This run uses the ASAP7 PDK with modified .lib files. The gates' delay, capacitance and power values were changed, so the results differ from those of the original ASAP7. The other PDK files (.lef, .gds, wire RC) are unchanged.

<file path="src/rtl/datapath_sequencer.sv">
// Instruction sequencer driving a register-file/ALU datapath.
// Decodes 16-bit instructions into registered datapath control.
module datapath_sequencer #(
  parameter bit HALT_ON_ILLEGAL = 1'b0
) (
  input  logic        clk,
  input  logic        rst,
  input  logic [15:0] instr_i,
  input  logic        instr_valid_i,
  output logic        instr_ready_o,
  input  logic        Flag,
  output logic [3:0]  Sel,
  output logic        Wen,
  output logic [3:0]  WA,
  output logic [3:0]  RAA,
  output logic [3:0]  RAB,
  output logic [2:0]  Op,
  output logic [7:0]  Ctrl,
  output logic        busy_o,
  output logic        done_o,
  output logic        err_o
);

  typedef enum logic [1:0] {
    IDLE,
    EXEC,
    WB,
    HALT
  } state_t;

  state_t     state;
  logic [3:0] opc;
  logic [3:0] wa_r;
  logic       skip_pending;
  logic       wen_q;
  logic       done_q;
  logic       err_q;
  logic       accept;

  logic i_alu, i_load, i_out, i_skip, i_ctrl, i_nop;
  logic x_alu, x_load, x_skip, x_ill;

  assign instr_ready_o = (state == IDLE);
  assign busy_o        = (state != IDLE);
  assign accept        = instr_valid_i & instr_ready_o;

  assign i_alu  = ~instr_i[15];
  assign i_load = (instr_i[15:12] == 4'h8);
  assign i_out  = (instr_i[15:12] == 4'h9);
  assign i_skip = (instr_i[15:12] == 4'hA);
  assign i_ctrl = (instr_i[15:12] == 4'hB);
  assign i_nop  = (instr_i[15:12] == 4'hF);

  assign x_alu  = ~opc[3];
  assign x_load = (opc == 4'h8);
  assign x_skip = (opc == 4'hA);
  assign x_ill  = (opc[3:2] == 2'b11) && (opc != 4'hF);

  // Reset kills a WB write or retire pulse in the same cycle
  assign Wen    = wen_q & ~rst;
  assign done_o = done_q & ~rst;
  assign err_o  = err_q & ~rst;

  always_ff @(posedge clk) begin
    if (rst) begin
      state        <= IDLE;
      opc          <= 4'h0;
      wa_r         <= 4'h0;
      skip_pending <= 1'b0;
      Ctrl         <= 8'h00;
      wen_q        <= 1'b0;
      done_q       <= 1'b0;
      err_q        <= 1'b0;
      Sel          <= 4'h0;
      Op           <= 3'h0;
      WA           <= 4'h0;
      RAA          <= 4'h0;
      RAB          <= 4'h0;
    end else begin
      wen_q  <= 1'b0;
      done_q <= 1'b0;
      err_q  <= 1'b0;
      unique case (state)
        IDLE: begin
          Sel <= 4'h0;
          Op  <= 3'h0;
          WA  <= 4'h0;
          RAA <= 4'h0;
          RAB <= 4'h0;
          if (accept && skip_pending) begin
            skip_pending <= 1'b0;
          end else if (accept) begin
            opc   <= instr_i[15:12];
            wa_r  <= instr_i[11:8];
            state <= EXEC;
            unique case (1'b1)
              i_alu: begin
                Op  <= instr_i[14:12];
                RAA <= instr_i[7:4];
                RAB <= instr_i[3:0];
              end
              i_load: begin
                Sel <= {1'b1, instr_i[2:0]};
              end
              i_out: begin
                Op     <= 3'b100;
                RAA    <= instr_i[7:4];
                done_q <= 1'b1;
              end
              i_ctrl: begin
                Ctrl   <= instr_i[7:0];
                done_q <= 1'b1;
              end
              i_skip, i_nop: begin
                done_q <= 1'b1;
              end
              default: begin
                err_q <= 1'b1;
              end
            endcase
          end
        end
        EXEC: begin
          if (x_alu || x_load) begin
            state  <= WB;
            wen_q  <= 1'b1;
            WA     <= wa_r;
            done_q <= 1'b1;
          end else begin
            state <= (x_ill && HALT_ON_ILLEGAL) ? HALT : IDLE;
            Sel   <= 4'h0;
            Op    <= 3'h0;
            WA    <= 4'h0;
            RAA   <= 4'h0;
            RAB   <= 4'h0;
            if (x_skip && Flag) begin
              skip_pending <= 1'b1;
            end
          end
        end
        WB: begin
          state <= IDLE;
          Sel   <= 4'h0;
          Op    <= 3'h0;
          WA    <= 4'h0;
          RAA   <= 4'h0;
          RAB   <= 4'h0;
        end
        HALT: begin
          Sel <= 4'h0;
          Op  <= 3'h0;
          WA  <= 4'h0;
          RAA <= 4'h0;
          RAB <= 4'h0;
        end
        default: begin
          state <= IDLE;
        end
      endcase
    end
  end

endmodule

</file>
<file path="config.mk">
export PLATFORM = asap7
export DESIGN_NAME = datapath_sequencer
export DESIGN_NICKNAME = d
export VERILOG_FILES = /design/src/rtl/datapath_sequencer.sv
export SDC_FILE = /design/constraint.sdc
export NUM_CORES = 1
export LEC_CHECK = 0
export ABC_AREA = 1
export ABC_CLOCK_PERIOD_IN_PS = 640
export BUFFER_PORTS_ARGS = -buffer_cell BUFx2_ASAP7_75t_R
export CORE_ASPECT_RATIO = 1.1
export CORE_UTILIZATION = 51
export CORNER = TC
export CTS_BUF_LIST = BUFx16f_ASAP7_75t_R
export CTS_CLUSTER_DIAMETER = 5
export CTS_CLUSTER_SIZE = 8
export DETAILED_ROUTE_END_ITERATION = 8
export MAX_ROUTING_LAYER = M5
export PLACE_DENSITY = 0.85
export SKIP_CTS_REPAIR_TIMING = 1
export SLEW_MARGIN = 5
export SYNTH_ARGS = -nofsm -noshare
export SYNTH_HDL_FRONTEND = slang
export SYNTH_SLANG_ARGS = --single-unit
export TC_NLDM_LIB_FILES = /design/modified/asap7sc7p5t_AO_RVT_TT_nldm_211120.lib /design/modified/asap7sc7p5t_INVBUF_RVT_TT_nldm_220122.lib /design/modified/asap7sc7p5t_OA_RVT_TT_nldm_211120.lib /design/modified/asap7sc7p5t_SIMPLE_RVT_TT_nldm_211120.lib /design/modified/asap7sc7p5t_SEQ_RVT_TT_nldm_220123.lib
export TNS_END_PERCENT = 20
</file>
<file path="constraint.sdc">
# times in ps, capacitances in fF
create_clock -name clk -period 640 [get_ports clk]
set_input_delay 64 -clock clk [delete_from_list [all_inputs] [get_ports clk]]
set_output_delay 64 -clock clk [all_outputs]
set_load 1 [all_outputs]
</file>
<file path="asap7_excerpts/config.mk">
# Excerpt of asap7/config.mk
# The design's config.mk overrides what is set with ?=.
export DONT_USE_CELLS          = *x1p*_ASAP7* *xp*_ASAP7*
export DONT_USE_CELLS          += SDF* ICG*
export IO_PLACER_H             ?= M4
export IO_PLACER_V             ?= M5
export PLACE_DENSITY ?= 0.60
export MIN_ROUTING_LAYER       ?= M2
export MIN_CLK_ROUTING_LAYER   ?= M4
export MAX_ROUTING_LAYER       ?= M7
</file>
<file path="asap7_excerpts/tech.lef">
# Excerpt of asap7/lef/asap7_tech_1x_201209.lef
LAYER M2
  TYPE ROUTING ;
  DIRECTION HORIZONTAL ;
  WIDTH 0.018 ;
  PITCH 0.045 0.036 ;
END M2
LAYER M3
  TYPE ROUTING ;
  DIRECTION VERTICAL ;
  PITCH 0.036 ;
  WIDTH 0.018 ;
END M3
LAYER M4
  TYPE ROUTING ;
  DIRECTION HORIZONTAL ;
  PITCH 0.048 ;
  WIDTH 0.024 ;
END M4
LAYER M5
  TYPE ROUTING ;
  DIRECTION VERTICAL ;
  PITCH 0.048 ;
  WIDTH 0.024 ;
END M5
LAYER M6
  TYPE ROUTING ;
  DIRECTION HORIZONTAL ;
  PITCH 0.064 ;
  WIDTH 0.032 ;
END M6
LAYER M7
  TYPE ROUTING ;
  DIRECTION VERTICAL ;
  PITCH 0.064 ;
  WIDTH 0.032 ;
  TYPE ROUTING ;
  DIRECTION VERTICAL ;
END M7
# Excerpt of asap7/lef/asap7sc7p5t_28_R_1x_220121a.lef
SITE asap7sc7p5t
  CLASS CORE ;
  SIZE 0.054 BY 0.270 ;
END asap7sc7p5t
</file>
<file path="asap7_excerpts/setRC.tcl">
# Excerpt of asap7/setRC.tcl
# kohm/um and fF/um, for estimates until the routed wires are extracted.
set_layer_rc -layer M2 -resistance 4.62311E-02 -capacitance 1.84542E-01
set_layer_rc -layer M3 -resistance 3.63251E-02 -capacitance 1.53955E-01
set_layer_rc -layer M4 -resistance 2.03083E-02 -capacitance 1.89434E-01
set_layer_rc -layer M5 -resistance 1.93005E-02 -capacitance 1.71593E-01
set_layer_rc -layer M6 -resistance 1.18619E-02 -capacitance 1.76146E-01
set_layer_rc -layer M7 -resistance 1.25311E-02 -capacitance 1.47030E-01
set_wire_rc -signal -resistance 3.23151E-02 -capacitance 1.73323E-01
set_wire_rc -clock -resistance 5.13971E-02 -capacitance 1.44549E-01
</file>
<file path="asap7_excerpts/modified/cells.lib">
/* Modified .lib (not the original ASAP7 values) */
/* Excerpt of the modified library that the flow read. Cells: for some kinds of gate, the type with
   the most total area after synthesis (run 1). Some cells of the worst setup path after synthesis
   (run 1) are included. Delay tables are given for some arcs of that path, cut to the rows and
   columns near its slews and loads. Further tables are examples, with their first few index points
   only. All files have the units and conditions of the first. Other cells, attributes and tables
   are omitted. */
/* /design/modified/asap7sc7p5t_AO_RVT_TT_nldm_211120.lib (modified) */
library (asap7sc7p5t_AO_RVT_TT_nldm_211120) {
  delay_model : table_lookup;
  capacitive_load_unit (1,ff);
  leakage_power_unit : "1pW";
  time_unit : "1ps";
  voltage_unit : "1V";
  nom_voltage : 0.7;
  lu_table_template (delay_template_7x7_x1) {
    variable_1 : input_net_transition;
    variable_2 : total_output_net_capacitance;
  }
  power_lut_template (power_template_7x7_x1) {
    variable_1 : input_transition_time;
    variable_2 : total_output_net_capacitance;
  }
  cell (AOI21x1_ASAP7_75t_R) {
    area : 0.11664;
    leakage_power () {
      value : 139.655;
    }
    pin (Y) {
      direction : output;
      function : "(!A1 * !B) + (!A2 * !B)";
      max_capacitance : 23.04;
      timing () {
        related_pin : "A1";
        timing_sense : negative_unate;
        timing_type : combinational;
        cell_rise (delay_template_7x7_x1) {
          index_1 ("5, 10");
          index_2 ("0.36, 0.72, 1.44");
          values ( \
            "11.1024, 13.1787, 17.1682", \
            "12.7971, 14.8536, 18.8671" \
          );
        }
      }
      internal_power () {
        related_pin : "B";
        when : "(!A1 * !A2)";
        rise_power (power_template_7x7_x1) {
          index_1 ("5, 10");
          index_2 ("0.36, 0.72, 1.44");
          values ( \
            "0.233364, 0.236996, 0.241426", \
            "0.228079, 0.232595, 0.236681" \
          );
        }
      }
    }
    pin (A1) {
      direction : input;
      capacitance : 1.06802;
    }
    pin (A2) {
      direction : input;
      capacitance : 0.924757;
    }
    pin (B) {
      direction : input;
      capacitance : 1.089;
    }
  }
}
/* /design/modified/asap7sc7p5t_INVBUF_RVT_TT_nldm_220122.lib (modified) */
library (asap7sc7p5t_INVBUF_RVT_TT_nldm_211120) {
  lu_table_template (delay_template_7x7_x1) {
    variable_1 : input_net_transition;
    variable_2 : total_output_net_capacitance;
  }
  power_lut_template (power_template_7x7_x1) {
    variable_1 : input_transition_time;
    variable_2 : total_output_net_capacitance;
  }
  cell (BUFx12f_ASAP7_75t_R) {
    area : 0.26244;
    pin (Y) {
      direction : output;
      function : "A";
      max_capacitance : 368.64;
      timing () {
        related_pin : "A";
        timing_sense : positive_unate;
        timing_type : combinational;
        cell_rise (delay_template_7x7_x1) {
          index_1 ("10, 20, 40");
          index_2 ("5.76, 11.52");
          values ( \
            "24.2542, 27.9522", \
            "28.8774, 32.5577", \
            "35.8387, 39.6144" \
          );
        }
      }
    }
    pin (A) {
      direction : input;
      capacitance : 2.48345;
    }
  }
  cell (BUFx6f_ASAP7_75t_R) {
    area : 0.1458;
    leakage_power () {
      value : 474.756;
    }
    pin (Y) {
      direction : output;
      function : "A";
      max_capacitance : 184.32;
    }
    pin (A) {
      direction : input;
      capacitance : 1.27504;
    }
  }
  cell (INVx1_ASAP7_75t_R) {
    area : 0.04374;
    leakage_power () {
      value : 36.8343;
    }
    pin (Y) {
      direction : output;
      function : "!A";
      max_capacitance : 46.08;
      timing () {
        related_pin : "A";
        timing_sense : negative_unate;
        timing_type : combinational;
        cell_rise (delay_template_7x7_x1) {
          index_1 ("5, 10, 20");
          index_2 ("0.72, 1.44, 2.88");
          values ( \
            "7.45972, 10.6286, 16.8215", \
            "9.39531, 12.5452, 18.6979", \
            "12.5207, 16.4901, 22.8578" \
          );
        }
      }
      internal_power () {
        related_pin : "A";
        rise_power (power_template_7x7_x1) {
          index_1 ("5, 10");
          index_2 ("0.72, 1.44, 2.88");
          values ( \
            "0.0936135, 0.0960629, 0.0977176", \
            "0.0895025, 0.0918133, 0.0925209" \
          );
        }
      }
    }
    pin (A) {
      direction : input;
      capacitance : 0.51454;
    }
  }
}
/* /design/modified/asap7sc7p5t_OA_RVT_TT_nldm_211120.lib (modified) */
library (asap7sc7p5t_OA_RVT_TT_nldm_211120) {
  lu_table_template (delay_template_7x7_x1) {
    variable_1 : input_net_transition;
    variable_2 : total_output_net_capacitance;
  }
  cell (OAI21x1_ASAP7_75t_R) {
    area : 0.11664;
    leakage_power () {
      value : 112.068;
    }
    pin (Y) {
      direction : output;
      function : "(!A1 * !A2) + (!B)";
      max_capacitance : 46.08;
      timing () {
        related_pin : "A1";
        timing_sense : negative_unate;
        timing_type : combinational;
        cell_rise (delay_template_7x7_x1) {
          index_1 ("5, 10, 20");
          index_2 ("0.72, 1.44");
          values ( \
            "14.4642, 18.454", \
            "16.588, 20.6178", \
            "20.9933, 25.2322" \
          );
        }
      }
    }
    pin (A1) {
      direction : input;
      capacitance : 1.27926;
    }
    pin (A2) {
      direction : input;
      capacitance : 1.09537;
    }
    pin (B) {
      direction : input;
      capacitance : 1.43829;
    }
  }
}
/* /design/modified/asap7sc7p5t_SIMPLE_RVT_TT_nldm_211120.lib (modified) */
library (asap7sc7p5t_SIMPLE_RVT_TT_nldm_211120) {
  lu_table_template (delay_template_7x7_x1) {
    variable_1 : input_net_transition;
    variable_2 : total_output_net_capacitance;
  }
  cell (AND2x4_ASAP7_75t_R) {
    area : 0.1458;
    pin (Y) {
      direction : output;
      function : "(A * B)";
      max_capacitance : 184.32;
      timing () {
        related_pin : "B";
        timing_sense : positive_unate;
        timing_type : combinational;
        cell_rise (delay_template_7x7_x1) {
          index_1 ("20, 40");
          index_2 ("2.88, 5.76");
          values ( \
            "24.3122, 28.0261", \
            "29.4035, 33.2104" \
          );
        }
      }
    }
    pin (A) {
      direction : input;
      capacitance : 0.879625;
    }
    pin (B) {
      direction : input;
      capacitance : 0.848319;
    }
  }
  cell (AND3x1_ASAP7_75t_R) {
    area : 0.08748;
    leakage_power () {
      value : 103.783;
    }
    pin (Y) {
      direction : output;
      function : "(A * B * C)";
      max_capacitance : 46.08;
      timing () {
        related_pin : "A";
        timing_sense : positive_unate;
        timing_type : combinational;
        cell_rise (delay_template_7x7_x1) {
          index_1 ("10, 20");
          index_2 ("0.72, 1.44");
          values ( \
            "24.127, 28.1098", \
            "27.1077, 30.9761" \
          );
        }
      }
    }
    pin (A) {
      direction : input;
      capacitance : 0.507189;
    }
    pin (B) {
      direction : input;
      capacitance : 0.475593;
    }
    pin (C) {
      direction : input;
      capacitance : 0.474969;
    }
  }
  cell (MAJx2_ASAP7_75t_R) {
    area : 0.13122;
    leakage_power () {
      value : 212.372;
    }
    pin (Y) {
      direction : output;
      function : "(A * B) + (A * C) + (B * C)";
      max_capacitance : 92.16;
      timing () {
        related_pin : "A";
        timing_sense : positive_unate;
        timing_type : combinational;
        cell_rise (delay_template_7x7_x1) {
          index_1 ("5, 10, 20");
          index_2 ("1.44, 2.88, 5.76");
          values ( \
            "23.7691, 27.9868, 35.1482", \
            "25.3871, 29.5964, 36.7575", \
            "28.935, 33.1279, 40.2881" \
          );
        }
      }
    }
    pin (A) {
      direction : input;
      capacitance : 0.663356;
    }
    pin (B) {
      direction : input;
      capacitance : 1.25176;
    }
    pin (C) {
      direction : input;
      capacitance : 1.0645;
    }
  }
  cell (NAND2x2_ASAP7_75t_R) {
    area : 0.1458;
    leakage_power () {
      value : 122.256;
    }
    pin (Y) {
      direction : output;
      function : "(!A) + (!B)";
      max_capacitance : 92.16;
      timing () {
        related_pin : "A";
        timing_sense : negative_unate;
        timing_type : combinational;
        cell_rise (delay_template_7x7_x1) {
          index_1 ("5, 10");
          index_2 ("1.44, 2.88");
          values ( \
            "19.0698, 24.6866", \
            "22.2028, 27.743" \
          );
        }
      }
    }
    pin (A) {
      direction : input;
      capacitance : 1.97971;
    }
    pin (B) {
      direction : input;
      capacitance : 2.10071;
    }
  }
  cell (NOR2x1_ASAP7_75t_R) {
    area : 0.08748;
    leakage_power () {
      value : 95.1928;
    }
    pin (Y) {
      direction : output;
      function : "(!A * !B)";
      max_capacitance : 46.08;
      timing () {
        related_pin : "B";
        timing_sense : negative_unate;
        timing_type : combinational;
        cell_rise (delay_template_7x7_x1) {
          index_1 ("10, 20");
          index_2 ("0.72, 1.44");
          values ( \
            "11.6561, 15.2753", \
            "14.7335, 18.9902" \
          );
        }
      }
    }
    pin (A) {
      direction : input;
      capacitance : 1.17159;
    }
    pin (B) {
      direction : input;
      capacitance : 1.1901;
    }
  }
  cell (OR2x2_ASAP7_75t_R) {
    area : 0.08748;
    leakage_power () {
      value : 153.19;
    }
    pin (Y) {
      direction : output;
      function : "(A) + (B)";
      max_capacitance : 92.16;
      timing () {
        related_pin : "A";
        timing_sense : positive_unate;
        timing_type : combinational;
        cell_rise (delay_template_7x7_x1) {
          index_1 ("5, 10");
          index_2 ("1.44, 2.88");
          values ( \
            "20.746, 24.5289", \
            "22.7241, 26.5249" \
          );
        }
      }
    }
    pin (A) {
      direction : input;
      capacitance : 0.53712;
    }
    pin (B) {
      direction : input;
      capacitance : 0.55201;
    }
  }
}
/* /design/modified/asap7sc7p5t_SEQ_RVT_TT_nldm_220123.lib (modified) */
library (asap7sc7p5t_SEQ_RVT_TT_nldm_220123) {
  lu_table_template (delay_template_7x7) {
    variable_1 : input_net_transition;
    variable_2 : total_output_net_capacitance;
  }
  power_lut_template (passive_power_template_7x1) {
    variable_1 : input_transition_time;
  }
  cell (DFFHQNx1_ASAP7_75t_R) {
    area : 0.2916;
    leakage_power () {
      value : 229.737;
    }
    pin (QN) {
      direction : output;
      function : "IQN";
      max_capacitance : 46.08;
      timing () {
        related_pin : "CLK";
        timing_sense : non_unate;
        timing_type : rising_edge;
        cell_rise (delay_template_7x7) {
          index_1 ("5, 10");
          index_2 ("0.72, 1.44, 2.88");
          values ( \
            "52.5119, 57.9695, 66.8583", \
            "54.4447, 59.9085, 68.7991" \
          );
        }
      }
    }
    pin (CLK) {
      direction : input;
      capacitance : 0.493725;
      internal_power () {
        when : "(!D * !QN)";
        fall_power (passive_power_template_7x1) {
          index_1 ("5, 10, 20");
          values ( \
            "0.447593, 0.444916, 0.440315" \
          );
        }
      }
    }
    pin (D) {
      direction : input;
      capacitance : 0.581175;
    }
    ff (IQN,IQNN) {
      clocked_on : "CLK";
      next_state : "!D";
    }
  }
}
</file>
# results with the modified .lib
# After elaboration in Yosys (flattened, before gate mapping)
# Index checks and enable logic that the tools add are counted.
[totals] out_inout_bits=32 register_bits=41
[op_classes] n_bitwise=11 n_reduce_logical=18 muxes=34 eq_ne=15
[op_table] operator="$mux W4" count=11
[op_table] operator="$pmux W4 S3" count=3
[op_table] operator="$eq A4 B4 Y1 const B" count=7
[op_table] operator="$mux W3" count=3
[op_table] operator="$pmux W3 S3" count=1
[op_table] operator="$mux W1" count=8
[op_table] operator="$pmux W4 S2" count=1
[op_table] operator="$reduce_and A4 Y1" count=2
[op_table] operator="$reduce_or A4 Y1" count=2
[op_table] operator="$not A1 Y1" count=7
[op_table] operator="$mux W2" count=3
[op_table] operator="$ne A2 B2 Y1 const B" count=3
[op_table] operator="$pmux W2 S3" count=1
[op_table] operator="$pmux W3 S2" count=1
[op_table] operator="$reduce_and A3 Y1" count=2
[op_table] operator="$reduce_or A2 Y1" count=3
[op_table] operator="$reduce_or A6 Y1" count=1
[op_table] operator="$and A1 B1 Y1" count=4
[op_table] operator="$eq A2 B2 Y1 const B" count=2
[op_table] operator="$ne A2 B1 Y1 const B" count=2
[op_table] operator="$pmux W1 S2" count=2
[op_table] operator="$reduce_bool A2 Y1" count=2
[op_table] operator="$reduce_bool A3 Y1" count=1
[op_table] operator="$reduce_or A3 Y1" count=1
[op_table] operator="other kinds (4)" count=5

# Logic depth before layout (Yosys ltp)
# Gate-level depths: netlist (run 1).
[depth] depth_word=6 ltp_mapped=7 depth_no_buf=6

# Worst setup path before layout (run 1)
# No wires, ideal clock.
[synth_path] kind="register to register" start="register state[0]" end="register RAB[0]" path_slack_ps=387.9 required_time_ps=616.4 path_stages_with_launch=8 n_path_buf=2 arrival_time_ps=228.5 path_cell_list="DFFHQNx1 > AND2x4 > BUFx12f > AND2x4 > BUFx6f > AND3x1 > NOR2x1 > NOR2x1"
[synth_via] elab_chain_len=5 word_cells_on_any_way=11 cone_classes="4 x eq/ne; 3 x mux; 1 x bitwise; 3 x reduce/logical"
[synth_lines] element="start, declared" line_no="31" source="state_t state;"
[synth_lines] element="start signal, assigned" line_no="130" source="state <= (x_ill && HALT_ON_ILLEGAL) ? HALT : IDLE;"
[synth_lines] element="$logic_not A2 Y1 *" line_no="43" source="assign instr_ready_o = (state == IDLE);"
[synth_lines] element="net instr_ready_o" line_no="10" source="output logic instr_ready_o,"
[synth_lines] element="$and A1 B1 Y1" line_no="45" source="assign accept = instr_valid_i & instr_ready_o;"
[synth_lines] element="$mux W4 or $logic_and A1 B1 Y1 (tied branches)" line_no="92, 90"
[synth_lines] element="$mux W4" line_no="90" source="if (accept && skip_pending) begin"
[synth_lines] element="$pmux W4 S3 *" line_no="83" source="unique case (state)"
[synth_lines] element="end signal, assigned" line_no="100" source="RAB <= instr_i[3:0];"
[synth_lines] element="end, declared" line_no="16" source="output logic [3:0] RAB,"
# Mark *: on every way through the listed nets, which the timed path passes. The rest lies on a longest branch.
# A chain may end at the register's enable or synchronous reset.

# Worst setup path after layout (run 1)
[layout_path] start="input port rst" end="output port err_o"
[layout_via] elab_chain_len=2
[layout_lines] element="start, declared" line_no="7" source="input logic rst,"
[layout_lines] element="$not A1 Y1" line_no="62" source="assign err_o = err_q & ~rst;"
[layout_lines] element="$and A1 B1 Y1" line_no="62"
[layout_lines] element="end, declared" line_no="21" source="output logic err_o"
# No other way between the ends.

# Use of the excerpt's cells after synthesis (run 1)
[synth_cells_by_type] lib_cell="DFFHQNx1" count=41 area_um2=11.956
[synth_cells_by_type] lib_cell="AOI21x1" count=30 area_um2=3.499
[synth_cells_by_type] lib_cell="INVx1" count=62 area_um2=2.712
[synth_cells_by_type] lib_cell="AND3x1" count=29 area_um2=2.537
[synth_cells_by_type] lib_cell="NOR2x1" count=20 area_um2=1.750
[synth_cells_by_type] lib_cell="OAI21x1" count=9 area_um2=1.050
[synth_cells_by_type] lib_cell="BUFx6f" count=3 area_um2=0.437
[synth_cells_by_type] lib_cell="OR2x2" count=4 area_um2=0.350
[synth_cells_by_type] lib_cell="AND2x4" count=2 area_um2=0.292
[synth_cells_by_type] lib_cell="NAND2x2" count=2 area_um2=0.292
[synth_cells_by_type] lib_cell="BUFx12f" count=1 area_um2=0.262
[synth_cells_by_type] lib_cell="MAJx2" count=1 area_um2=0.131
[synth_cells_by_type] lib_cell="types not in the excerpt (11)" count=45 area_um2=4.053
[synth_cells_by_type] lib_cell="total" count=249 area_um2=29.320

# Slew, load and delay along the worst setup path after synthesis (run 1)
# No wires, ideal clock.
[synth_launch] kind="register to register" launch_clock_arrival_ps=0.0
[synth_arcs] lib_cell="DFFHQNx1" arc="CLK to QN" edge_in_out="rise to rise" in_slew_ps=0.0 fanout=3 load_cap_fF=2.55 arc_delay_ps=62.9 out_arrival_ps=62.9
[synth_arcs] lib_cell="AND2x4" arc="B to Y" edge_in_out="rise to rise" in_slew_ps=38.4 fanout=1 load_cap_fF=2.48 arc_delay_ps=28.5 out_arrival_ps=91.4
[synth_arcs] lib_cell="BUFx12f" arc="A to Y" edge_in_out="rise to rise" in_slew_ps=12.1 fanout=10 load_cap_fF=6.36 arc_delay_ps=25.6 out_arrival_ps=116.9
[synth_arcs] lib_cell="AND2x4" arc="A to Y" edge_in_out="rise to rise" in_slew_ps=14.1 fanout=4 load_cap_fF=4.04 arc_delay_ps=23.6 out_arrival_ps=140.5
[synth_arcs] lib_cell="BUFx6f" arc="A to Y" edge_in_out="rise to rise" in_slew_ps=14.8 fanout=10 load_cap_fF=5.09 arc_delay_ps=28.4 out_arrival_ps=168.9
[synth_arcs] lib_cell="AND3x1" arc="A to Y" edge_in_out="rise to rise" in_slew_ps=17.0 fanout=1 load_cap_fF=1.13 arc_delay_ps=28.4 out_arrival_ps=197.4
[synth_arcs] lib_cell="NOR2x1" arc="A to Y" edge_in_out="rise to fall" in_slew_ps=17.9 fanout=1 load_cap_fF=1.19 arc_delay_ps=17.7 out_arrival_ps=215.0
[synth_arcs] lib_cell="NOR2x1" arc="B to Y" edge_in_out="fall to rise" in_slew_ps=18.5 fanout=1 load_cap_fF=0.58 arc_delay_ps=13.5 out_arrival_ps=228.5
[synth_path_end] arrival_time_ps=228.5 required_time_ps=616.4 path_slack_ps=387.9

# results with the modified .lib
==> metrics.yaml, run 1 <==
grt_pass1_vias: 1930
critical_path.startpoint_type: "input port"
dieHeight_um: 9.95
power.net_switching_uw: 47.6
sequential_fraction_of_design_power: 0.336
synthArstFlopShare: 0
grt.overflow.total: 0
intPower_uw: 145
min_path_cells: 2
setup.worst_path.class: "in -> out"
power_frac_comb: 0.123
grt_first_pass_wirelength_um: 854
yosys.area_share.adder: 0.00448
synth_comb_area_leader: "simple AND/OR/NAND/NOR gates"
tritoncts: "built"
floorplan.die.width_um: 9.23
gp_routability_congestion: 0.534
end_kind: "output port"
detailedRoute.firstPassIterationCount: 3
synthesis.area_per_instance_sq_um: 0.118
via_per_inst: 5.61
finalMaxSlewViolations: 0
route.antenna.remaining_nets: 0
initial_utilization: 0.521
wl_um: 504
worst-endpoint-arrival_ps: 271
hp-class: "in -> reg"
irDropWorstVdd_mv: 1.79
syn2layout_area_growth_pct: 20.2
finish.cell_count_without_fillers: 355
crit_chain: "BUFx2 -> NOR2x1 -> BUFx2"
post_synth_and_or_nand_nor_area_fraction: 0.259
cp_common_cell: "BUFx2_ASAP7_75t_R"
p_sw_frac: 0.247
maxCapViolCount: 0
synthesis.area_sq_um: 29.3
floorplan_die_area_sq_um: 91.8
clock-root-buffer: "BUFx16f_ASAP7_75t_R"
io_buffer_count: 51
layout_common_cells: "62 x INVx1_ASAP7_75t_R, 51 x BUFx2_ASAP7_75t_R, 41 x DFFHQNx1_ASAP7_75t_R, 30 x AOI21x1_ASAP7_75t_R, 29 x AND3x1_ASAP7_75t_R"
max_clock_freq_mhz: 2990
rsz0062_at_grt: "false"
hold_path.startpoint: "instr_i[14]"
half_perimeter_wire_length_after_detailed_placement_um: 392
setup_total_negative_slack_ps: 0
r2r_start: "state[0]$_SDFFE_PP0P_"
route.layer.m2.wl_um: 203
ys_ff_latch: 41
synth_cell_types: 23
share_of_synthesized_area_occupied_by_flip_flops_and_latches: 0.408
diodes: 0
min_period_ps: 335
routed_wire_length_per_instance_um: 1.42
share_of_power_burned_in_the_clock_network: 0.541
timing.max_slew.rel_slack: 0.248
dp_area_sq_um: 33.5
setup_skew_after_layout_ps: 2.91
synthesis.nets: 269
final_common_cell: "INVx1_ASAP7_75t_R"
design.final.nets: 316
crit_path_max_fanout: 31
cp_slowest_stage_delay_ps: 110
tritoncts_sink_count: 41
cp_data_required_time_ps: 576
clk_pin_slew_ps: 15
finalHoldViolCount: 0
cts_max_level: 2
synth-main-ff-cell: "DFFHQNx1_ASAP7_75t_R"
timing.final.setup_violations: 0
post-route-period-util: 0.523
initialDrtViolationCount: 44
dr_wl_m4_um: 33
drc: 0
num_vias: 1993
yosysWarnings: 1
clock_latency_ps: 59
grt_start_max_net_pins: 32
worst_slew_pin_slew_ps: 241
power_after_layout_uw: 193
post_synthesis_instance_total: 249
critical_path.reg2reg.endpoint: "opc[0]$_SDFFE_PP0P_"
synth-compound-area-share: 0.182
hold_path_end: "err_q$_SDFF_PP0_"
power.density_nw_per_um2: 5470
m3_wirelength_um: 243
pin_count: 52
yosys.area_share.xor_xnor: 0
placeableCoreArea_sq_um: 56.2
timing.reg2reg.setup_slack_ps: 376
ff2ff_path_depth: 5
final_layout_size_suffix_gt1_frac: 0.306
run_status: "completed"
number_of_placement_rows: 29
crit_path_top_delay_cell: "BUFx2_ASAP7_75t_R"
finish.instance_area_sq_um: 35.3
power.static_leakage_uw: 0.0328
cts_buffer_depth: 2
numCtsBuffers: 5
grt_usage: 0.0938
placed_cells_incl_taps: 347
==> kinds of logic (layout without fill, tap and decap cells) <==
logic type	Yosys count	after routing
buffers and inverters	78	126
and+or+nand+nor	81	81
DFF	41	41
adders and majority gates	1	1
AOI/OAI and AO/OA	48	48
==> power groups by stage <==
stage                     registers [uW]  logic, uW  clock network (uW)
after global routing                64.8       25.0                 108
after detailed placement            66.6       23.8                   0
after global placement              66.5       23.5                   0
after floorplan                     66.3       20.2                   0
after CTS                           64.7       23.8                 105
final                               64.7       23.7                 104
==> cells in the mapped netlist, types with 2 or more instances <==
library cell / n / share of area
OR2x2_ASAP7_75t_R: 4 / 0.012
AOI21x1_ASAP7_75t_R: 30 / 0.12
AND2x4_ASAP7_75t_R: 2 / 0.0099
BUFx6f_ASAP7_75t_R: 3 / 0.015
AO21x1_ASAP7_75t_R: 9 / 0.027
NAND2x2_ASAP7_75t_R: 2 / 0.0099
AND4x2_ASAP7_75t_R: 8 / 0.032
OAI21x1_ASAP7_75t_R: 9 / 0.036
DFFHQNx1_ASAP7_75t_R: 41 / 0.41
AND3x1_ASAP7_75t_R: 29 / 0.087
INVx2_ASAP7_75t_R: 4 / 0.0080
BUFx2_ASAP7_75t_R: 5 / 0.012
AND2x2_ASAP7_75t_R: 10 / 0.030
NOR2x1_ASAP7_75t_R: 20 / 0.060
OR3x1_ASAP7_75t_R: 2 / 0.0060
AND4x1_ASAP7_75t_R: 3 / 0.010
INVx1_ASAP7_75t_R: 62 / 0.092
==> stage by stage <==
stage               setup slack (ps)  utilization  hold slack (ps)
finish                           305        0.627             41.2
global route                     298        0.627             40.7
CTS                              312        0.627             40.8
detailed placement               258        0.595             63.4
global placement                 263        0.595             62.7
floorplan                        388            -             60.8
==> flip-flops by register name, summed over array words and instances, names as in the netlist <==
name	cells
Ctrl	8
wa_r	4
done_q	1
RAA	4
wen_q	1
Sel	4
opc	4
err_q	1
skip_pending	1
Op	3
RAB	4
state	2
WA	4
==> critical path, delay by kind of cell <==
family,cells,cell delay (ps)
and+or+nand+nor,1,37
buffers and inverters,2,154
==> metal layers <==
layer	vias up	part of all wire	track usage
M5	0	0.046	0.0275
M2	986	0.40	0.153
M3	110	0.48	0.147
M6	0	0	-
M7	-	0	-
M4	33	0.065	0.0212
M1	864	-	-
==> layout make-up <==
class | instances | area, sq um
clock buffer | 5 | 1.60
clock inverter | 3 | 0.190
fill | 319 | 21.0
inverter | 67 | 3.03
multi-input combinational | 130 | 13.1
sequential | 41 | 12.0
tap | 58 | 1.69
timing repair buffer | 51 | 3.72
==> worst max-delay path by stage <==
| stage | from | end | slack (ps) | cells past startpoint |
|---|---|---|---|---|
| 6_report | rst | err_o | 305 | 3 |
| 4_1_cts | rst | err_o | 312 | 3 |
| 3_5_place_dp | rst | Sel[3]$_SDFFE_PP0P_ | 258 | 5 |
| 3_3_place_gp | rst | RAB[3]$_SDFFE_PP0P_ | 263 | 5 |
| 5_1_grt | rst | Sel[3]$_SDFFE_PP0P_ | 298 | 5 |
| 2_1_floorplan | state[0]$_SDFFE_PP0P_ | RAB[0]$_SDFFE_PP0P_ | 388 | 7 |
Power figures use the tool's default switching activity.
==> inputs of run 2 (changes only) <==
--- a/config.mk
+++ b/config.mk
@@ -6,10 +6,10 @@
 export NUM_CORES = 1
 export LEC_CHECK = 0
 export ABC_AREA = 1
-export ABC_CLOCK_PERIOD_IN_PS = 640
+export ABC_CLOCK_PERIOD_IN_PS = 300
 export BUFFER_PORTS_ARGS = -buffer_cell BUFx2_ASAP7_75t_R
 export CORE_ASPECT_RATIO = 1.1
-export CORE_UTILIZATION = 51
+export CORE_UTILIZATION = 49
 export CORNER = TC
 export CTS_BUF_LIST = BUFx16f_ASAP7_75t_R
 export CTS_CLUSTER_DIAMETER = 5
==> constraint.sdc (replaced) <==
# times in ps, capacitances in fF
create_clock -name clk -period 300 [get_ports clk]
set_input_delay 30 -clock clk [delete_from_list [all_inputs] [get_ports clk]]
set_output_delay 30 -clock clk [all_outputs]
set_load 1 [all_outputs]
# results with the modified .lib
==> run 2 against run 1 <==
Sequential power grew 110%. Total power grew 110%. Non-clock buffer count grew 1. Critical path type is now reg -> reg. Sequential share of layout area shrank 0.14 points.
==> metrics.yaml, run 2 (synthesis results as in run 1) <==
run_status: "completed"
placeableCoreArea_sq_um: 57.5
r2r_start: "state[0]$_SDFFE_PP0P_"
hp-class: "in -> reg"
hold_path_end: "err_q$_SDFF_PP0_"
syn2layout_area_growth_pct: 20.7
grt.overflow.total: 0
min_path_cells: 2
io_buffer_count: 51
finish.cell_count_without_fillers: 356
grt_usage: 0.0971
setup_skew_after_layout_ps: 3.38
hold_path.startpoint: "instr_i[14]"
route.layer.m2.wl_um: 201
timing.final.setup_violations: 0
num_vias: 2053
critical_path.startpoint_type: "register"
cp_data_required_time_ps: 343
dr_wl_m4_um: 45
setup_total_negative_slack_ps: 0
finish.instance_area_sq_um: 35.4
m3_wirelength_um: 259
route.antenna.remaining_nets: 0
initialDrtViolationCount: 46
grt_first_pass_wirelength_um: 891
maxCapViolCount: 0
detailedRoute.firstPassIterationCount: 2
floorplan.die.width_um: 9.38
wl_um: 538
grt_start_max_net_pins: 31
setup.worst_path.class: "reg -> reg"
irDropWorstVdd_mv: 4.45
tritoncts: "built"
drc: 0
finalHoldViolCount: 0
max_clock_freq_mhz: 3790
power.density_nw_per_um2: 11700
largest_reg_flops: 8
number_of_placement_rows: 29
ff2ff_path_depth: 5
fillers: 320
clock-root-buffer: "BUFx16f_ASAP7_75t_R"
placement.setup.worst_slack_ps: 37.7
design.final.nets: 317
dieHeight_um: 10.1
worst_slew_pin_slew_ps: 141
via_per_inst: 5.77
tritoncts_sink_count: 41
min_period_ps: 264
largest_register: "Ctrl"
routed_wire_length_per_instance_um: 1.51
layout_common_cells: "63 x INVx1_ASAP7_75t_R, 51 x BUFx2_ASAP7_75t_R, 41 x DFFHQNx1_ASAP7_75t_R, 30 x AOI21x1_ASAP7_75t_R, 29 x AND3x1_ASAP7_75t_R"
timing.max_slew.rel_slack: 0.558
crit_path_max_fanout: 22
power.static_leakage_uw: 0.0330
pin_count: 52
clock_latency_ps: 60
cts_buffer_depth: 2
placed_cells_incl_taps: 348
timing.reg2reg.setup_slack_ps: 36
post-route-period-util: 0.880
initial_utilization: 0.510
end_kind: "register"
final_layout_size_suffix_gt1_frac: 0.305
grt_pass1_vias: 2008
finalWorstSetupSlack_ps: 36.0
rsz0062_at_grt: "false"
half_perimeter_wire_length_after_detailed_placement_um: 392
floorplan_die_area_sq_um: 94.8
final_common_cell: "INVx1_ASAP7_75t_R"
critical_path.reg2reg.endpoint: "opc[0]$_SDFFE_PP0P_"
finalMaxSlewViolations: 0
route.top_layer_used: "M5"
worst-endpoint-arrival_ps: 308
gp_routability_congestion: 0.555
dp_area_sq_um: 33.6
diodes: 0
clk_pin_slew_ps: 16
numCtsBuffers: 5
power_after_layout_uw: 413
cts_max_level: 2
-- run 2: cell count changes in the layout (fill, tap and decap cells not counted), sizes merged --
cell	before	now
BUF	56	57
-- run 2: worst max path at each step --
stage                                      from                   to  slack [ps]  cells after the start
after detailed placement  state[0]$_SDFFE_PP0P_  opc[2]$_SDFFE_PP0P_          38                      5
after floorplan           state[0]$_SDFFE_PP0P_  RAB[0]$_SDFFE_PP0P_          48                      7
after global routing      state[0]$_SDFFE_PP0P_  opc[0]$_SDFFE_PP0P_          28                      5
after CTS                 state[0]$_SDFFE_PP0P_    done_q$_SDFF_PP0_          39                      5
after global placement    state[0]$_SDFFE_PP0P_  opc[2]$_SDFFE_PP0P_          38                      5
final                     state[0]$_SDFFE_PP0P_  opc[0]$_SDFFE_PP0P_          36                      5
-- run 2: layout make-up --
cell class / count / area, sq um / share of cell area
Multi-Input combinational cell: 130 / 13.1 / 0.369
Sequential cell: 41 / 12.0 / 0.338
Inverter: 67 / 3.03 / 0.0857
Clock inverter: 3 / 0.190 / 0.00535
Clock buffer: 5 / 1.60 / 0.0453
Tap cell: 58 / 1.69 / 0.0478
Timing Repair Buffer: 52 / 3.86 / 0.109
-- run 2: stage by stage --
step | utilization | hold WS, ps
6_report | 0.616 | 7.02
5_1_grt | 0.616 | 7.47
4_1_cts | 0.616 | 5.88
3_5_place_dp | 0.584 | 62.6
3_3_place_gp | 0.584 | 62.2
2_1_floorplan | - | 33.4
-- run 2: where the power goes --
group	switching, uW	internal [uW]
combinational	30.5	20.9
clock	67.8	156
sequential	4.47	133
total	103	310
-- run 2: critical path: stages (launching register included) --
cell                  delay (ps)
DFFHQNx1_ASAP7_75t_R          70
AND2x4_ASAP7_75t_R            35
AND2x4_ASAP7_75t_R            40
INVx2_ASAP7_75t_R             36
AO21x1_ASAP7_75t_R            45
AOI21x1_ASAP7_75t_R           19
-- run 2: metal layers --
metal | vias up | track usage
M1 | 866 | -
M5 | 0 | 0.0368
M3 | 109 | 0.150
M6 | 0 | -
M4 | 35 | 0.0269
M7 | - | -
M2 | 1043 | 0.151
==> inputs of run 3 (changes only) <==
--- a/config.mk
+++ b/config.mk
@@ -7,7 +7,7 @@
 export LEC_CHECK = 0
 export ABC_AREA = 1
 export ABC_CLOCK_PERIOD_IN_PS = 300
-export BUFFER_PORTS_ARGS = -buffer_cell BUFx2_ASAP7_75t_R
+export BUFFER_PORTS_ARGS = -buffer_cell BUFx4_ASAP7_75t_R
 export CORE_ASPECT_RATIO = 1.1
 export CORE_UTILIZATION = 49
 export CORNER = TC
@@ -15,7 +15,6 @@
 export CTS_CLUSTER_DIAMETER = 5
 export CTS_CLUSTER_SIZE = 8
 export DETAILED_ROUTE_END_ITERATION = 8
-export MAX_ROUTING_LAYER = M5
 export PLACE_DENSITY = 0.85
 export SKIP_CTS_REPAIR_TIMING = 1
 export SLEW_MARGIN = 5
# results with the modified .lib
==> run 3 against run 2 <==
First-iteration DRC count down 15%. Critical endpoint is now state[1]$_SDFFE_PP0P_. Clock power is 15% higher. Count of clock-buffer cells in the layout grew 1. Critical path depth did not move. Largest power group unchanged. Worst setup slack better by 0.65 ps. Highest routed layer unchanged. Global-route usage fell by 2.7 points.
==> metrics.yaml, run 3 (synthesis results as in run 1) <==
half_perimeter_wire_length_after_detailed_placement_um: 404
post-route-period-util: 0.878
finalHoldViolCount: 0
max_clock_freq_mhz: 3800
grt_first_pass_wirelength_um: 845
cts_max_level: 2
setup_total_negative_slack_ps: 0
initial_utilization: 0.510
final_layout_size_suffix_gt1_frac: 0.309
route.antenna.remaining_nets: 0
power.density_nw_per_um2: 12100
power.static_leakage_uw: 0.0381
floorplan.die.width_um: 9.38
grt_start_max_net_pins: 24
hp-class: "in -> reg"
finish.cell_count_without_fillers: 356
drc: 0
clk_pin_slew_ps: 16
largest_reg_flops: 8
setup.worst_path.class: "reg -> reg"
crit_path_max_fanout: 9
maxCapViolCount: 0
run_status: "completed"
layout_common_cells: "62 x INVx1_ASAP7_75t_R, 51 x BUFx4_ASAP7_75t_R, 41 x DFFHQNx1_ASAP7_75t_R, 30 x AOI21x1_ASAP7_75t_R, 29 x AND3x1_ASAP7_75t_R"
placeableCoreArea_sq_um: 57.5
fillers: 292
via_per_inst: 5.71
gp_routability_congestion: 0.500
cts_buffer_depth: 2
timing.max_slew.rel_slack: 0.555
io_buffer_count: 51
grt_usage: 0.0704
tritoncts: "built"
min_period_ps: 263
final_common_cell: "INVx1_ASAP7_75t_R"
finalMaxSlewViolations: 0
syn2layout_area_growth_pct: 26.8
clock-root-buffer: "BUFx16f_ASAP7_75t_R"
timing.final.setup_violations: 0
numCtsBuffers: 5
num_vias: 2033
cp_data_required_time_ps: 338
clock_latency_ps: 60
tritoncts_sink_count: 41
critical_path.startpoint_type: "register"
grt.overflow.total: 0
initialDrtViolationCount: 39
irDropWorstVdd_mv: 4.98
min_path_cells: 2
setup_skew_after_layout_ps: 3.88
ff2ff_path_depth: 5
detailedRoute.firstPassIterationCount: 4
rsz0062_at_grt: "false"
routed_wire_length_per_instance_um: 1.49
wl_um: 530
grt_pass1_vias: 1916
diodes: 0
floorplan_die_area_sq_um: 94.8
pin_count: 52
end_kind: "register"
dieHeight_um: 10.1
largest_register: "Ctrl"
placed_cells_incl_taps: 348
design.final.nets: 317
worst-endpoint-arrival_ps: 301
worst_slew_pin_slew_ps: 142
number_of_placement_rows: 29
## run 3: cell types whose count changed in the layout (fill, tap and decap cells not counted), sizes merged
cell | previous run | this run
INV | 70 | 69
BUF | 57 | 58
## run 3: power breakdown
group          internal, uW  leakage, uW  switching [uW]
logic                  27.0       0.0253            30.4
registers               133      0.00908            4.48
clock network           186      0.00367            70.1
total                   346       0.0381             105
## run 3: per-stage QoR
step / util / total power, uW / hold WS [ps] / area (sq um) / setup slack, ps
final: 0.646 / 451 / 12.2 / 37.2 / 36.6
after global routing: 0.646 / 459 / 12.5 / 37.2 / 27.9
after CTS: 0.646 / 452 / 12.0 / 37.2 / 38.1
after detailed placement: 0.610 / 199 / 62.7 / 35.1 / 38.1
after global placement: 0.610 / 199 / 62.5 / 35.1 / 39.3
after floorplan: - / 185 / 33.4 / 29.3 / 47.9
## run 3: critical path, stage by stage, from the launching register on
cell and delay [ps]:
DFFHQNx1_ASAP7_75t_R 61, AND2x2_ASAP7_75t_R 30, AOI21x1_ASAP7_75t_R 14, INVx1_ASAP7_75t_R 30, NAND2x2_ASAP7_75t_R 64, NAND2x2_ASAP7_75t_R 40
## run 3: cell type report
class	count	area [sq um]	area share
multi-input combinational	130	13.1	0.352
sequential	41	12.0	0.322
timing repair buffer	52	5.35	0.144
inverter	67	3.03	0.0816
clock buffer	6	1.92	0.0518
tap	58	1.69	0.0455
clock inverter	2	0.146	0.00392
## run 3: final timing paths
path	startpoint	end	slack, ps
min	rst	state[0]$_SDFFE_PP0P_	12
min reg2reg	Sel[3]$_SDFFE_PP0P_	Sel[3]$_SDFFE_PP0P_	63
max reg2reg	opc[2]$_SDFFE_PP0P_	state[1]$_SDFFE_PP0P_	37
max	opc[2]$_SDFFE_PP0P_	state[1]$_SDFFE_PP0P_	37
## run 3: layer usage
layer  track usage  vias to the layer above  routed length (um)
M6               0                        0                   0
M2           0.142                     1010                 186
M4          0.0290                       33                  56
M7               0                        -                   0
M1               -                      866                   -
M3           0.144                      124                 261
M5          0.0281                        0                  25
